[src/rtl/pwm_multi_gen_pkg.sv]
// pwm_pkg: shared constants, register-select type and address decode helper
// for the multi-channel PWM generator. Optional feature macro: PWM_POL_EN.
package pwm_pkg;

  localparam int PWM_S_DEFAULT  = 11;
  localparam int PWM_CH_DEFAULT = 4;
  localparam int ADDR_PERIOD    = 0;
  localparam int ADDR_CMP_BASE  = 1;

  // Which shadow register class a write address targets
  typedef enum logic [1:0] {
    SEL_NONE   = 2'd0,
    SEL_PERIOD = 2'd1,
    SEL_CMP    = 2'd2,
    SEL_POL    = 2'd3
  } reg_sel_e;

  // Polarity mask sits directly after the last compare register
  function automatic int addr_pol(input int ch);
    return ch + 1;
  endfunction

  // Classify a register address; anything past the last defined one is ignored
  function automatic reg_sel_e decode_addr(input int a, input int ch, input bit pol_en);
    reg_sel_e sel;
    if (a == ADDR_PERIOD) begin
      sel = SEL_PERIOD;
    end else if ((a >= ADDR_CMP_BASE) && (a < ADDR_CMP_BASE + ch)) begin
      sel = SEL_CMP;
    end else if (pol_en && (a == addr_pol(ch))) begin
      sel = SEL_POL;
    end else begin
      sel = SEL_NONE;
    end
    return sel;
  endfunction

endpackage

[src/rtl/pwm_multi_gen_if.sv]
// pwm_multi_gen_if: shadow-register write port (strobe, address, data).
interface pwm_multi_gen_if #(
  parameter int AW = 3,
  parameter int s  = 11
);
  logic          wr;
  logic [AW-1:0] addr;
  logic [s-1:0]  wdata;

  modport master (output wr, addr, wdata);
  modport slave  (input  wr, addr, wdata);
endinterface

[src/rtl/pwm_multi_gen_chan.sv]
// pwm_chan: one PWM channel -- compare shadow/active pair and registered
// pulse output. With PWM_POL_EN defined it also carries a polarity bit.
module pwm_chan
  import pwm_pkg::*;
#(
  parameter int s = PWM_S_DEFAULT
) (
  input  logic         clk,
  input  logic         rst_n,
  input  logic         ce,
  input  logic         load,      // ce & period boundary
  input  logic         n_sh_nz,   // period shadow is non-zero
  input  logic [s-1:0] q,
  input  logic         wr_sel,
  input  logic [s-1:0] wdata,
`ifdef PWM_POL_EN
  input  logic         pol_wr_sel,
  input  logic         pol_wdata,
`endif
  output logic         pw,
  output logic         end_pw
);

  logic [s-1:0] cmp_sh_q, cmp_sh_d;
  logic [s-1:0] cmp_act_q, cmp_act_d;
  logic         pw_raw_d;
  logic         pw_raw_q;
  logic         pw_q;
  logic         pol_act_d;

`ifdef PWM_POL_EN
  logic pol_sh_q, pol_sh_d, pol_act_q;

  // Polarity shadow write and boundary transfer
  always_comb begin
    if (pol_wr_sel) begin
      pol_sh_d = pol_wdata;
    end else begin
      pol_sh_d = pol_sh_q;
    end
    if (load) begin
      pol_act_d = pol_sh_q;
    end else begin
      pol_act_d = pol_act_q;
    end
  end

  // Polarity state registers
  always_ff @(posedge clk or negedge rst_n) begin
    if (!rst_n) begin
      pol_sh_q  <= 1'b0;
      pol_act_q <= 1'b0;
    end else begin
      pol_sh_q  <= pol_sh_d;
      pol_act_q <= pol_act_d;
    end
  end
`else
  assign pol_act_d = 1'b0;
`endif

  // Compare shadow write, boundary load and pulse start/end rules
  always_comb begin
    cmp_act_d = cmp_act_q;
    pw_raw_d  = pw_raw_q;
    if (wr_sel) begin
      cmp_sh_d = wdata;
    end else begin
      cmp_sh_d = cmp_sh_q;
    end
    if (load) begin
      // start has priority over end; the load sees pre-edge shadow values
      cmp_act_d = cmp_sh_q;
      pw_raw_d  = (cmp_sh_q != {s{1'b0}}) && n_sh_nz;
    end else if (ce && (q == cmp_act_q)) begin
      pw_raw_d  = 1'b0;
    end else begin
      pw_raw_d  = pw_raw_q;
    end
  end

  // Channel state registers; polarity folded in so the output adds no latency
  always_ff @(posedge clk or negedge rst_n) begin
    if (!rst_n) begin
      cmp_sh_q  <= {s{1'b0}};
      cmp_act_q <= {s{1'b0}};
      pw_raw_q  <= 1'b0;
      pw_q      <= 1'b0;
    end else begin
      cmp_sh_q  <= cmp_sh_d;
      cmp_act_q <= cmp_act_d;
      pw_raw_q  <= pw_raw_d;
      pw_q      <= pw_raw_d ^ pol_act_d;
    end
  end

  assign pw     = pw_q;
  assign end_pw = (q == cmp_act_q) && (cmp_act_q != {s{1'b0}});

endmodule

[src/rtl/pwm_multi_gen.sv]
// pwm_multi_gen: shared period counter driving CH pulse channels, with
// shadow registers that transfer to active values only at the period boundary.
// Optional polarity mask at address CH+1 when PWM_POL_EN is defined.
module pwm_multi_gen
  import pwm_pkg::*;
#(
  parameter int s  = PWM_S_DEFAULT,
  parameter int CH = PWM_CH_DEFAULT
) (
  input  logic          clk,
  input  logic          rst_n,
  input  logic          ce,
  pwm_multi_gen_if.slave bus,
  output logic [CH-1:0] pw,
  output logic          start_pw,
  output logic [CH-1:0] end_pw,
  output logic [s-1:0]  q
);

  localparam int AW = $clog2(CH + 2);
`ifdef PWM_POL_EN
  localparam bit POL_EN = 1'b1;
`else
  localparam bit POL_EN = 1'b0;
`endif
  localparam logic [s-1:0] ONE = {{(s-1){1'b0}}, 1'b1};

  logic [s-1:0]  cnt_q, cnt_d;
  logic [s-1:0]  n_sh_q, n_sh_d;
  logic [s-1:0]  n_act_q, n_act_d;
  logic          load_s;
  reg_sel_e      sel_s;
  logic [CH-1:0] cmp_wr_s;

  assign sel_s    = decode_addr(int'(bus.addr), CH, POL_EN);
  assign start_pw = (cnt_q == n_act_q);
  assign load_s   = ce && start_pw;
  assign q        = cnt_q;

  // Per-channel compare write strobes
  always_comb begin
    cmp_wr_s = {CH{1'b0}};
    for (int i = 0; i < CH; i++) begin
      if (bus.wr && (sel_s == SEL_CMP) && (bus.addr == AW'(ADDR_CMP_BASE + i))) begin
        cmp_wr_s[i] = 1'b1;
      end else begin
        cmp_wr_s[i] = 1'b0;
      end
    end
  end

  // Period shadow write, boundary load and counter advance
  always_comb begin
    n_act_d = n_act_q;
    cnt_d   = cnt_q;
    if (bus.wr && (sel_s == SEL_PERIOD)) begin
      n_sh_d = bus.wdata;
    end else begin
      n_sh_d = n_sh_q;
    end
    if (load_s) begin
      // an empty period keeps the counter parked at 0 (idle)
      n_act_d = n_sh_q;
      cnt_d   = (n_sh_q == {s{1'b0}}) ? {s{1'b0}} : ONE;
    end else if (ce) begin
      cnt_d   = cnt_q + ONE;
    end else begin
      cnt_d   = cnt_q;
    end
  end

  // Counter and period registers
  always_ff @(posedge clk or negedge rst_n) begin
    if (!rst_n) begin
      cnt_q   <= {s{1'b0}};
      n_sh_q  <= {s{1'b0}};
      n_act_q <= {s{1'b0}};
    end else begin
      cnt_q   <= cnt_d;
      n_sh_q  <= n_sh_d;
      n_act_q <= n_act_d;
    end
  end

  for (genvar g = 0; g < CH; g++) begin : g_chan
`ifdef PWM_POL_EN
    logic pol_wr_s;
    assign pol_wr_s = bus.wr && (sel_s == SEL_POL);
`endif
    pwm_chan #(.s(s)) u_chan (
      .clk        (clk),
      .rst_n      (rst_n),
      .ce         (ce),
      .load       (load_s),
      .n_sh_nz    (n_sh_q != {s{1'b0}}),
      .q          (cnt_q),
      .wr_sel     (cmp_wr_s[g]),
      .wdata      (bus.wdata),
`ifdef PWM_POL_EN
      .pol_wr_sel (pol_wr_s),
      .pol_wdata  (bus.wdata[g]),
`endif
      .pw         (pw[g]),
      .end_pw     (end_pw[g])
    );
  end

endmodule

[src/flat_wrapper.sv]
// flat-port wrapper written by rule: the top's interface ports become plain ports
module pwm_multi_gen_flat import pwm_pkg::*;
#(
  parameter int s  = PWM_S_DEFAULT,
  parameter int CH = PWM_CH_DEFAULT
)
  (clk, rst_n, ce, pw, start_pw, end_pw, q, bus_wr, bus_addr, bus_wdata);
  pwm_multi_gen_if #(.AW(3), .s(s)) bus_i ();
  input  logic clk;
  input  logic rst_n;
  input  logic ce;
  output logic [CH-1:0] pw;
  output logic start_pw;
  output logic [CH-1:0] end_pw;
  output logic [s-1:0] q;
  input wire logic [$bits(bus_i.wr)-1:0] bus_wr;
  input wire logic [$bits(bus_i.addr)-1:0] bus_addr;
  input wire logic [$bits(bus_i.wdata)-1:0] bus_wdata;
  assign bus_i.wr = bus_wr;
  assign bus_i.addr = bus_addr;
  assign bus_i.wdata = bus_wdata;
  pwm_multi_gen #(.s(s), .CH(CH)) u_core (.clk(clk), .rst_n(rst_n), .ce(ce), .bus(bus_i), .pw(pw), .start_pw(start_pw), .end_pw(end_pw), .q(q));
endmodule
[config.mk]
export PLATFORM = ihp-sg13g2
export DESIGN_NAME = pwm_multi_gen_flat
export DESIGN_NICKNAME = d
export VERILOG_FILES = /design/src/rtl/pwm_multi_gen_pkg.sv /design/src/rtl/pwm_multi_gen_if.sv /design/src/rtl/pwm_multi_gen_chan.sv /design/src/rtl/pwm_multi_gen.sv /design/src/flat_wrapper.sv
export SDC_FILE = /design/constraint.sdc
export NUM_CORES = 1
export LEC_CHECK = 0
export BUFFER_PORTS_ARGS = -buffer_cell sg13g2_buf_2
export CELL_PAD_IN_SITES_DETAIL_PLACEMENT = 1
export CELL_PAD_IN_SITES_GLOBAL_PLACEMENT = 1
export CORE_MARGIN = 35
export CORE_UTILIZATION = 35
export DETAILED_ROUTE_END_ITERATION = 6
export GPL_ROUTABILITY_DRIVEN = 1
export MAX_ROUTING_LAYER = Metal4
export PLACE_DENSITY_LB_ADDON = 0.12
export SETUP_SLACK_MARGIN = 0.5
export SYNTH_ARGS = -nofsm -noshare
export SYNTH_HDL_FRONTEND = slang
export SYNTH_HIERARCHICAL = 1
export SYNTH_SLANG_ARGS = --single-unit
[constraint.sdc]
create_clock -name clk -period 2.25 [get_ports clk]
set_clock_uncertainty 0.2 [all_clocks]
set_input_delay 0.675 -clock clk [delete_from_list [all_inputs] [get_ports clk]]
set_output_delay 0.675 -clock clk [all_outputs]
set_load 0.01 [all_outputs]
# --- Yosys cells after proc, flatten, opt, wreduce, memory -nomap -nowiden ---
# Cells that the tools add are included.
word_totals:
  regBits: 125
  latch_bits: 0
  ramBits: 0
  mem_bits_ro: 0
  in_bits: 18
  out_inout_bits: 20
  elab_cells: 82
  memories: 0
op_classes:
  addsub: 1
  n_mul: 0
  n_div: 0
  n_lt_le_gt_ge: 2
  n_eq_ne: 11
  shifts: 0
  muxes: 17
  n_bitwise: 0
  n_reduce_logical: 36
op_table:
  columns: ["operator", "count"]
  rows:
  - ["11-bit nonzero test", 9]
  - ["11-bit equality test", 5]
  - ["11-bit two-way mux", 2]
  - ["1-bit logical AND", 20]
  - ["1-bit two-way mux", 13]
  - ["11-bit by 1-bit adder with 11-bit output (second input constant)", 1]
  - ["11-bit logical NOT", 1]
  - ["2-bit nonzero test", 5]
  - ["3-bit by 2-bit equality test with 1-bit output (second input constant)", 2]
  - ["2-bit two-way mux", 2]
  - ["3-bit by 1-bit equality test with 1-bit output (second input constant)", 1]
  - ["3-bit equality test (second input constant)", 1]
  - ["3-bit by 1-bit greater-or-equal comparator with 1-bit output (second input constant)", 1]
  - ["3-bit logical NOT", 1]
  - ["3-bit < comparator (second input constant)", 1]
  - ["2-bit by 1-bit equality test with 1-bit output (second input constant)", 1]
  - ["2-bit equality test (second input constant)", 1]

# --- Depth between registers and ports, before layout ---
# Gate-level depths: netlist of the first run.
logic_depth:
  word_depth: 8
  mapped_depth: 9
  ltp_nobuf: 7

# --- By module ---
# The synthesis of the first run kept the hierarchy.
modules_own_cells:
  columns: ["module", "n_inst", "cells_each", "area_each_um2", "seq_area_each_um2"]
  rows:
  - ["pwm_chan", 4, 75, 1881.5, 1126.7]
  - ["pwm_multi_gen", 1, 134, 2886.7, 1616.6]

# --- Least setup slack after synthesis of the first run ---
# Ideal clock, no wire load.
synth_path:
  kind: "reg2reg"
  from: "register u_core.cnt_q[1] (netlist: u_core/q[1])"
  to: "register u_core.g_chan[0].u_chan.cmp_act_q[9]"
  setup_time_ns: 0.123
  arrival_time_ns: 1.505
  required_time_ns: 1.927
  slack_ns: 0.422
  path_stages_with_launch: 9
  n_path_buf: 2
  period_less_slack_ns: 1.828
  cell_sequence: "dfrbpq_1 xnor2_1 nand4_1 nor3_2 nand2_2 inv_4 buf_16 buf_2 mux2_2"
synth_via:
  elab_chain_len: 2
synth_rtl:
  columns: ["item", "line", "rtl"]
  rows:
  - ["start: declaration", "pwm_multi_gen.sv:28", "logic [s-1:0] cnt_q, cnt_d;"]
  - ["start signal: assignment", "pwm_multi_gen.sv:75", "cnt_q <= {s{1'b0}};"]
  - ["start signal: assignment", "pwm_multi_gen.sv:79", "cnt_q <= cnt_d;"]
  - ["11-bit equality test", "pwm_multi_gen.sv:36", "assign start_pw = (cnt_q == n_act_q);"]
  - ["named net start_pw", "flat_wrapper.sv:13", "output logic start_pw;"]
  - ["1-bit logical AND", "pwm_multi_gen.sv:37", "assign load_s = ce && start_pw;"]
  - ["named net u_core.load_s", "pwm_multi_gen.sv:31", "logic load_s;"]
  - ["end signal: assignment", "pwm_multi_gen_chan.sv:86", "cmp_act_q <= {s{1'b0}};"]
  - ["end signal: assignment", "pwm_multi_gen_chan.sv:91", "cmp_act_q <= cmp_act_d;"]
  - ["end: declaration", "pwm_multi_gen_chan.sv:25", "logic [s-1:0] cmp_act_q, cmp_act_d;"]
# The timed path passes the listed nets, and every way through them passes these cells.
# A chain may end at the register's enable or synchronous reset.

# --- Final worst setup path of the first run ---
layout_path:
  from: "register u_core.cnt_q[0] (netlist: u_core/q[0])"
  to: "register u_core.g_chan[3].u_chan.pw_q"
layout_via:
  elab_chain_len: 3
  word_cells_on_any_way: 6
  cone_classes: "2 x eq/ne; 1 x mux; 3 x reduce/logical"
layout_rtl:
  columns: ["item", "line", "rtl"]
  rows:
  - ["11-bit equality test (on tied branches)", "pwm_multi_gen.sv:36, pwm_multi_gen_chan.sv:75", null]
  - ["1-bit logical AND (on tied branches)", "pwm_multi_gen.sv:37, pwm_multi_gen_chan.sv:75", null]
  - ["1-bit two-way mux or 2-bit nonzero test (tied branches)", null, null]
  - ["end signal: assignment", "pwm_multi_gen_chan.sv:93", "pw_q <= pw_raw_d ^ pol_act_d;"]
  - ["end: declaration", "pwm_multi_gen_chan.sv:28", "logic pw_q;"]
# Several ways; a longest one is shown, not always the timed one.

==> results of run 1 <==
-- worst min path at each step --
stage | to | cells after the start
final | u_core/g_chan[2].u_chan/pw | 2
after detailed placement | u_core/g_chan[1].u_chan/pw | 2
after global routing | u_core/n_act_q[6] | 1
after CTS | u_core/g_chan[1].u_chan/pw | 2
after floorplan | u_core/n_act_q[5] | 1
after global placement | u_core/g_chan[2].u_chan/pw | 2
-- kinds of logic (layout without fill, tap and decap cells) --
| kind of cell | count (synthesis) | count (layout) |
|---|---|---|
| compound gates | 14 | 14 |
| xor+xnor | 61 | 61 |
| buf+inv | 19 | 245 |
| flops | 125 | 125 |
| mux | 111 | 111 |
| simple gates | 104 | 104 |
-- registers in the layout, summed over array words and instances, names as in the netlist --
name	flops
u_core/g_chan.u_chan/cmp_sh_q	44
u_core/g_chan.u_chan/pw	4
u_core/n_act_q	11
u_core/g_chan.u_chan/cmp_act_q	44
u_core/n_sh_q	11
u_core/q	11
-- synth_stat cells (4+ instances only) --
cell / n
nand4_1: 11
nor3_1: 7
mux2_2: 12
nor4_2: 4
mux2_1: 99
nand2_1: 13
dfrbpq_1: 125
and2_1: 5
xnor2_1: 61
buf_2: 8
nor4_1: 28
nand3_1: 15
nor2_1: 9
nand2b_1: 4
inv_1: 8
o21ai_1: 9
-- per-stage QoR --
stage                     hold slack (ns)  area, sq um  cells
after global placement              0.112        11100    517
final                               0.118        14200    660
after CTS                           0.122        13200    626
after global routing                0.134        14200    660
after detailed placement            0.114        11100    517
after floorplan                     0.107        10400    434
-- area by class of cell --
cell class / instances / area share, %
Timing Repair Buffer: 183 / 16.3
Multi-Input combinational cell: 290 / 29.3
Clock buffer: 50 / 10.6
Sequential cell: 125 / 43.3
Inverter: 9 / 0.435
Clock inverter: 3 / 0.115
-- power groups by stage --
stage                     combinational, W  clock [W]  sequential, W
after floorplan                   0.000368          0        0.00356
after global placement            0.000591          0        0.00367
after detailed placement          0.000598          0        0.00368
after CTS                         0.000859    0.00299        0.00363
after global routing               0.00121    0.00311        0.00364
final                              0.00112    0.00297        0.00360
-- cells in the final DEF, fill, tap and decap left out, types with 2 or more instances in the layout --
cell,instances
a21oi_1,2
mux2_2,12
xnor2_1,61
nor2b_1,2
nor2_1,9
nand2b_1,4
nand2_1,13
buf_2,61
a21o_1,3
dfrbpq_1,114
dfrbpq_2,11
buf_16,32
and3_1,3
nor4_2,8
inv_1,11
nor4_1,24
mux2_1,99
buf_8,49
o21ai_1,9
nor3_1,7
and2_1,5
nand4_1,11
nand3_1,15
buf_1,91
-- metal layers --
metal	global-route usage, %	vias up
Metal5	-	-
Metal3	9.74	42
Metal4	0.0809	0
Metal2	12.9	2009
Metal1	-	2131
-- timing repair --
item / 4_1_cts / 5_1_grt
gates resized for setup: 28 / 73
setup endpoints to repair: 53 / 62
cloned: 0 / 0
pin swaps: 16 / 5
setup buffers: 56 / 34
-- critical path, delay by kind of cell, from the launching register on --
family          cells  cell delay, ns
buf+inv            18            1.37
flops               1            0.25
simple gates        2            0.23
xor+xnor            1            0.08
compound gates      1            0.08
==> results.yml, run 1 <==
floorplanning:
  die_width_microns: 242
  fp-row-count: 44
  pin_count: 38
  die_h_microns: 242
  core-area_sq_um: 28700
  initial_core_util_pct: 36.3
  die-area_sq_um: 58800
  taps: 0
critical_path:
  critPathLaunch: "u_core/q[0]"
  cp-end-kind: "register"
  cp_data_required_time_ns: 2.29
  slowest_stage: "dfrbpq_2"
  crit_type: "reg2reg"
  reg2reg_slack_ns: -0.10
  cpMostUsedCell: "buf_1"
  worstReg2RegEnd: "u_core/g_chan[3].u_chan/pw"
  critPathLaunchType: "register"
  ff2ff_path_depth: 22
  cp_cell_sequence: "buf_8 > xnor2_1 > nand4_1 > buf_1 > buf_1 > buf_1 > buf_1 > buf_2 > buf_2 > buf_2 > buf_1 > buf_1 > buf_1 > buf_2 > buf_2 > buf_2 > buf_1 > buf_1 > buf_1 > buf_2 > nor4_2 > o21ai_1"
  setup.worst_path.end: "u_core/g_chan[3].u_chan/pw"
  cp_max_fo: 6
  r2r_start: "u_core/q[0]"
  crit_arrival_ns: 2.40
  critPathMaxStageDelay_ns: 0.25
yosys:
  syn_inst: 434
  synth_ff_type: "dfrbpq_1"
  synth_top_area_share_pct: 58.8
  synth_fp_nets: 452
  yosysUniqueCellTypes: 26
  synth_xor_area_share_pct: 8.50
  synth_top_cell_by_area: "dfrbpq_1"
  synth_comb_area_leader: "multiplexers"
  synth_area_per_cell_sq_um: 24.0
  synth_simple_gate_area_share_pct: 10.1
  ys_seq_area_share_pct: 58.8
  ys_warn_count: 8
  synth.area.mux_share_pct: 19.6
  synthTopCellsByArea: "dfrbpq_1 59%, mux2_1 17%, xnor2_1 8.5%, nor4_1 2.9%, mux2_2 2.3%"
  netlist_area_sq_um: 10400
  synth-compound-area-share_pct: 1.32
  synth-seq-cells: 125
clocking:
  cts_buffers: 49
  cts_root_buf: "buf_8"
  clk_latency_ns: 0.37
  cts_sinks: 125
  clk_pin_slew_ns: 0.02
  cts_tree: "done"
  h-tree-depth: 5
  ctsLongestPathBuffers: 3
  hold_buffers: 0
layout:
  final_util_pct: 49.5
  regArea_sq_um: 6140
  multi_input_area_sq_um: 4150
  drive_above_1_share_pct: 26.7
  nets: 676
  fill_cells: 1729
  areaGrowthSynthToFinish_pct: 36.3
  antenna_cells: 0
power:
  power_frac_seq_pct: 46.8
  p_int_w: 0.00612
  p_per_area_nw_per_um2: 542
  pwr-share-comb_pct: 14.5
  vdd_ir_drop_max_uv: 8590
  power_w: 0.00770
  p_sw_w: 0.00158
  power_frac_clock_pct: 38.6
  p_leak_nw: 986
  swShare_pct: 20.5
timing:
  fin_crit_sh_pct: 105
  hold_viol_final: 0
  fin_setup_tns_ns: -0.197
  rsz0062_at_grt: "true"
  fmax_ghz: 0.425
  drv_fanout: 1
  setup_viol: 3
  period_minus_slack_ns: 2.35
  final.setup.worst_slack_ns: -0.104
  tightestPinTransition_ns: 0.425
  slew_headroom_pct: 83.0
  drv_slew: 0
detailed_routing:
  wl_metal2_microns: 13300
  drtAntennaViolNets: 0
  wire_per_inst_microns: 38.7
  top_layer: "Metal4"
  drtPass1Iterations: 4
  wirelength_microns: 25600
  num_vias: 4182
  via_per_inst: 6.34
  wl_metal4_microns: 284
  drt-initial-drc-count: 176
  metal3WireLength_microns: 12000
  post-route-drc-count: 0
global_routing:
  antenna_found_initial: 0
  grt_pass1_vias: 4601
  grt_first_pass_wirelength_microns: 36000
  grt_start_max_net_pins: 17
  overflow: 0
  grt.total_usage_pct: 7.76
placement:
  routabilityCongestion: 0.610
  io_buffers: 37
  dp_slack_ns: 0.254
  dp_hpwl_microns: 17400
run_status:
  status: "finished, violations left"
  violations: "fanout limit, setup timing"
hold_path:
  hp-class: "reg2reg"
  holdCritStartpoint: "u_core/g_chan[2].u_chan/pw"
run:
  maxCapViolations: 0
Note: power is estimated with default switching activity, not from simulation.
==> run 2, diff against run 1 <==
Clock period 2.25 ns to 2.6 ns, I/O delays scaled along.
==> results.yml, run 2 (synthesis results as in run 1) <==
floorplanning:
  die_width_microns: 242
  taps: 0
  die-area_sq_um: 58800
  initial_core_util_pct: 36.3
  core-area_sq_um: 28700
  die_h_microns: 242
  pin_count: 38
  fp-row-count: 44
layout:
  drive_above_1_share_pct: 23.0
  areaGrowthSynthToFinish_pct: 26.1
  final_cell_mix: "114 x dfrbpq_1, 99 x mux2_1, 82 x buf_1"
  antenna_cells: 0
  finalInstanceArea_sq_um: 13100
  final_common_cell: "dfrbpq_1"
  regArea_sq_um: 6140
  nets: 635
  largest_registers: "u_core/g_chan.u_chan/cmp_act_q (44), u_core/g_chan.u_chan/cmp_sh_q (44)"
  multi_input_area_sq_um: 4140
  final_cells: 618
  fill_cells: 1782
detailed_routing:
  drtPass1Iterations: 4
  wire_per_inst_microns: 38.5
  post-route-drc-count: 0
  drt-initial-drc-count: 122
  via_per_inst: 6.46
  num_vias: 3991
  drtAntennaViolNets: 0
  wirelength_microns: 23800
clocking:
  ctsLongestPathBuffers: 3
  cts_root_buf: "buf_8"
  h-tree-depth: 5
  cts_tree: "done"
  clk_pin_slew_ns: 0.02
  cts_sinks: 125
  cts_buffers: 49
  clk_latency_ns: 0.37
timing:
  whs_ns: 0.111
  slew_headroom_pct: 85.1
  drv_slew: 0
  rsz0062_at_grt: "true"
  final.setup.worst_slack_ns: -0.00438
  fmax_ghz: 0.384
  drv_fanout: 1
  period_minus_slack_ns: 2.60
  hold_viol_final: 0
  fin_crit_sh_pct: 100
  setup_viol: 1
  tightestPinTransition_ns: 0.374
run_status:
  status: "finished, violations left"
  violations: "fanout limit, setup timing"
critical_path:
  critPathLaunch: "u_core/q[0]"
  cp_data_required_time_ns: 2.64
  critPathLaunchType: "register"
  ff2ff_path_depth: 24
  crit_arrival_ns: 2.65
  reg2reg_slack_ns: -0.004
  cpMostUsedCell: "buf_1"
  r2r_start: "u_core/q[0]"
  crit_type: "reg2reg"
  slowest_stage: "dfrbpq_2"
  cp_max_fo: 5
  worstReg2RegEnd: "u_core/g_chan[0].u_chan/pw"
  cp_cell_sequence: "buf_8 > xnor2_1 > nand4_1 > buf_1 > buf_1 > buf_1 > buf_1 > buf_1 > buf_1 > buf_1 > buf_1 > buf_1 > buf_1 > buf_1 > buf_1 > buf_1 > buf_2 > buf_2 > buf_2 > buf_2 > buf_1 > buf_2 > nor4_2 > o21ai_1"
  critPathMaxStageDelay_ns: 0.21
  cp-end-kind: "register"
  setup.worst_path.end: "u_core/g_chan[0].u_chan/pw"
power:
  vdd_ir_drop_max_uv: 2650
  p_per_area_nw_per_um2: 494
  p_leak_nw: 1020
hold_path:
  hp-class: "reg2reg"
placement:
  dp_slack_ns: 0.378
  routabilityCongestion: 0.620
  io_buffers: 37
  dp_cells: 506
  placed_cell_area_sq_um: 11000
  dp_hpwl_microns: 17100
global_routing:
  overflow: 0
  grt_first_pass_wirelength_microns: 34900
  grt_start_max_net_pins: 17
  grt_pass1_vias: 4484
  grt.total_usage_pct: 7.52
  antenna_found_initial: 0
run:
  maxCapViolations: 0
[run 2: cell types whose count changed in the layout (fill, tap and decap cells not counted), sizes merged]
cell,change
buf,-42
[run 2: layout make-up]
| class | count | area share (%) |
|---|---|---|
| Multi-Input combinational cell | 290 | 31.5 |
| Clock inverter | 3 | 0.124 |
| Sequential cell | 125 | 46.8 |
| Clock buffer | 49 | 11.5 |
| Timing Repair Buffer | 142 | 9.68 |
| Inverter | 9 | 0.414 |
[run 2: power breakdown]
group / total [W] / internal (W) / switching, W
Sequential: 0.00312 / 0.00291 / 0.000201
Combinational: 0.000811 / 0.000447 / 0.000364
Clock: 0.00255 / 0.00182 / 0.000730
[run 2: worst min-delay path by stage]
stage | startpoint | to | slack (ns) | depth (start not counted)
6_report | u_core/g_chan[2].u_chan/pw | u_core/g_chan[2].u_chan/pw | 0.11 | 2
5_1_grt | u_core/g_chan[2].u_chan/pw | u_core/g_chan[2].u_chan/pw | 0.12 | 2
4_1_cts | u_core/g_chan[2].u_chan/pw | u_core/g_chan[2].u_chan/pw | 0.11 | 2
3_5_place_dp | u_core/g_chan[2].u_chan/pw | u_core/g_chan[2].u_chan/pw | 0.10 | 2
3_3_place_gp | u_core/g_chan[1].u_chan/pw | u_core/g_chan[1].u_chan/pw | 0.10 | 2
2_1_floorplan | u_core/n_act_q[5] | u_core/n_act_q[5] | 0.11 | 1
[run 2: repair_timing]
action,4_1_cts,5_1_grt
hold endpoints to repair,0,0
endpoints found under the setup margin,5,19
pin swaps,14,10
resized for setup,21,14
cloned,0,0
hold buffers,0,0
setup buffers,45,15
[run 2: through the flow]
step,utilization (%),total power (W),TNS (ns)
floorplan,-,0.00339,0
global placement,38.3,0.00368,0
detailed placement,38.3,0.00369,0
CTS,45.2,0.00641,0
global route,45.8,0.00670,-0.0748
finish,45.8,0.00648,-0.00438
[run 2: critical path, delay by kind of cell, from the launching register on]
kind	cells	cell delay [ns]
AND/OR/NAND/NOR	2	0.40
flip-flops	1	0.21
XOR/XNOR	1	0.09
AO/OA/AOI/OAI	1	0.10
buffers and inverters	20	1.48
[run 2: per-layer routing]
metal	track usage, %	up-vias	wire length (microns)
Metal5	-	-	0
Metal4	0	0	195
Metal3	9.69	34	11500
Metal2	12.3	1908	12100
Metal1	-	2049	-
==> run 3, diff against run 2 <==
Settings changed: BUFFER_PORTS_ARGS -buffer_cell sg13g2_buf_2 to not set, CORE_UTILIZATION 35 to 42, DONT_BUFFER_PORTS set to 1, SETUP_SLACK_MARGIN 0.5 to 0.02.
==> results.yml, run 3 (synthesis results as in run 1) <==
global_routing:
  antenna_found_initial: 0
  grt_first_pass_wirelength_microns: 32200
  grt_pass1_vias: 4096
  grt_start_max_net_pins: 126
  grt.total_usage_pct: 7.83
  overflow: 0
layout:
  largest_registers: "u_core/g_chan.u_chan/cmp_act_q (44), u_core/g_chan.u_chan/cmp_sh_q (44)"
  drive_above_1_share_pct: 15.5
  final_cell_mix: "118 x dfrbpq_1, 99 x mux2_1, 61 x xnor2_1"
  final_cells: 509
  areaGrowthSynthToFinish_pct: 15.9
  multi_input_area_sq_um: 4110
  antenna_cells: 0
  nets: 526
  final_common_cell: "dfrbpq_1"
  final_util_pct: 50.9
  fill_cells: 1382
  finalInstanceArea_sq_um: 12100
  regArea_sq_um: 6140
critical_path:
  ff2ff_path_depth: 8
  cp_cell_sequence: "xnor2_1 > nand4_1 > nor4_1 > buf_1"
  slowest_stage: "dfrbpq_1"
  crit_arrival_ns: 1.46
  crit_cells: 4
  worstReg2RegEnd: "u_core/g_chan[3].u_chan/cmp_act_q[9]"
  cp_top_family: "simple AND/OR/NAND/NOR gates"
  reg2reg_slack_ns: 0.53
  cp_data_required_time_ns: 1.62
  cp-end-kind: "output port"
  path_buf_inv: 1
  setup.worst_path.end: "end_pw[1]"
  r2r_start: "u_core/q[10]"
  critPathLaunchType: "register"
  critPathLaunch: "u_core/q[6]"
  critPathMaxStageDelay_ns: 0.35
  cp_max_fo: 8
  crit_type: "reg2out"
timing:
  period_minus_slack_ns: 2.44
  fmax_ghz: 0.409
  fin_setup_tns_ns: 0
  setup_viol: 0
  rsz0062_at_grt: "false"
  slew_headroom_pct: 83.4
  drv_slew: 0
  drv_fanout: 1
  hold_viol_final: 0
  fin_crit_sh_pct: 93.9
  tightestPinTransition_ns: 0.416
run_status:
  violations: "fanout limit"
  status: "finished, violations left"
detailed_routing:
  wirelength_microns: 21800
  drtPass1Iterations: 4
  via_per_inst: 7.24
  drtAntennaViolNets: 0
  num_vias: 3687
  wire_per_inst_microns: 42.8
  post-route-drc-count: 0
  drt-initial-drc-count: 135
clocking:
  clk_pin_slew_ns: 0.02
  clk_latency_ns: 0.37
  cts_sinks: 125
  h-tree-depth: 5
  cts_buffers: 49
  cts_root_buf: "buf_8"
  cts_tree: "done"
  ctsLongestPathBuffers: 3
  hold_buffers: 0
placement:
  dp_hpwl_microns: 15400
  placed_cell_area_sq_um: 10500
  io_buffers: 0
  dp_cells: 457
  routabilityCongestion: 0.593
floorplanning:
  pin_count: 38
  initial_core_util_pct: 43.9
  taps: 0
  die_width_microns: 227
  die_h_microns: 227
  die-area_sq_um: 51700
  fp-row-count: 40
  core-area_sq_um: 23700
power:
  p_sw_w: 0.00114
  p_per_area_nw_per_um2: 507
  p_leak_nw: 782
  p_int_w: 0.00498
  pwr-share-comb_pct: 7.0
  vdd_ir_drop_max_uv: 6050
  power_frac_seq_pct: 51.5
  swShare_pct: 18.6
  power_frac_clock_pct: 41.6
run:
  maxCapViolations: 0
hold_path:
  hp-class: "reg2reg"
==> run 3: cell count changes in the layout (fill, tap and decap cells not counted), moves of 4 or more <==
cell      delta
buf_2       -46
buf_1       -53
buf_8        -8
dfrbpq_1     +4
dfrbpq_2     -4
==> run 3: per-stage QoR <==
stage | power (W) | setup slack, ns | hold slack [ns]
after global placement | 0.00358 | 0.444 | 0.116
after global routing | 0.00632 | 0.0233 | 0.136
after detailed placement | 0.00359 | 0.416 | 0.121
after floorplan | 0.00339 | 0.772 | 0.107
after CTS | 0.00615 | 0.0387 | 0.127
final | 0.00612 | 0.158 | 0.124
==> run 3: metal layers <==
metal,up-vias,wire length [microns],share of wire (%),global-route usage (%)
Metal5,-,0,0,-
Metal4,0,225,1.0,0
Metal3,26,9940,46,9.40
Metal2,1834,11600,53,13.7
Metal1,1827,-,-,-
==> run 3: layout make-up <==
class,count,share of cell area [%]
timing repair buffer,33,2.09
clock inverter,3,0.135
clock buffer,49,12.5
inverter,9,0.451
sequential,125,50.8
multi-input combinational,290,34.0
==> run 3: worst min path at each step <==
stage,end,cells past startpoint,start
2_1_floorplan,u_core/n_act_q[5],1,u_core/n_act_q[5]
3_3_place_gp,u_core/n_act_q[7],1,u_core/n_act_q[7]
3_5_place_dp,u_core/n_act_q[7],1,u_core/n_act_q[7]
4_1_cts,u_core/n_act_q[7],1,u_core/n_act_q[7]
5_1_grt,u_core/n_act_q[7],1,u_core/n_act_q[7]
6_report,u_core/n_act_q[9],1,u_core/n_act_q[9]
==> run 3: repair_timing <==
action                                  in CTS  in global routing
endpoints found under the setup margin       1                  4
pin swaps                                    0                  0
setup buffers                                0                  0
gates resized for setup                      1                  7
==> run 3: power groups by stage <==
| stage | Sequential (W) | Clock (W) | Combinational [W] |
|---|---|---|---|
| after floorplan | 0.00307 | 0 | 0.000318 |
| after global placement | 0.00317 | 0 | 0.000405 |
| after detailed placement | 0.00317 | 0 | 0.000416 |
| after CTS | 0.00316 | 0.00257 | 0.000421 |
| after global routing | 0.00319 | 0.00267 | 0.000466 |
| final | 0.00315 | 0.00254 | 0.000426 |
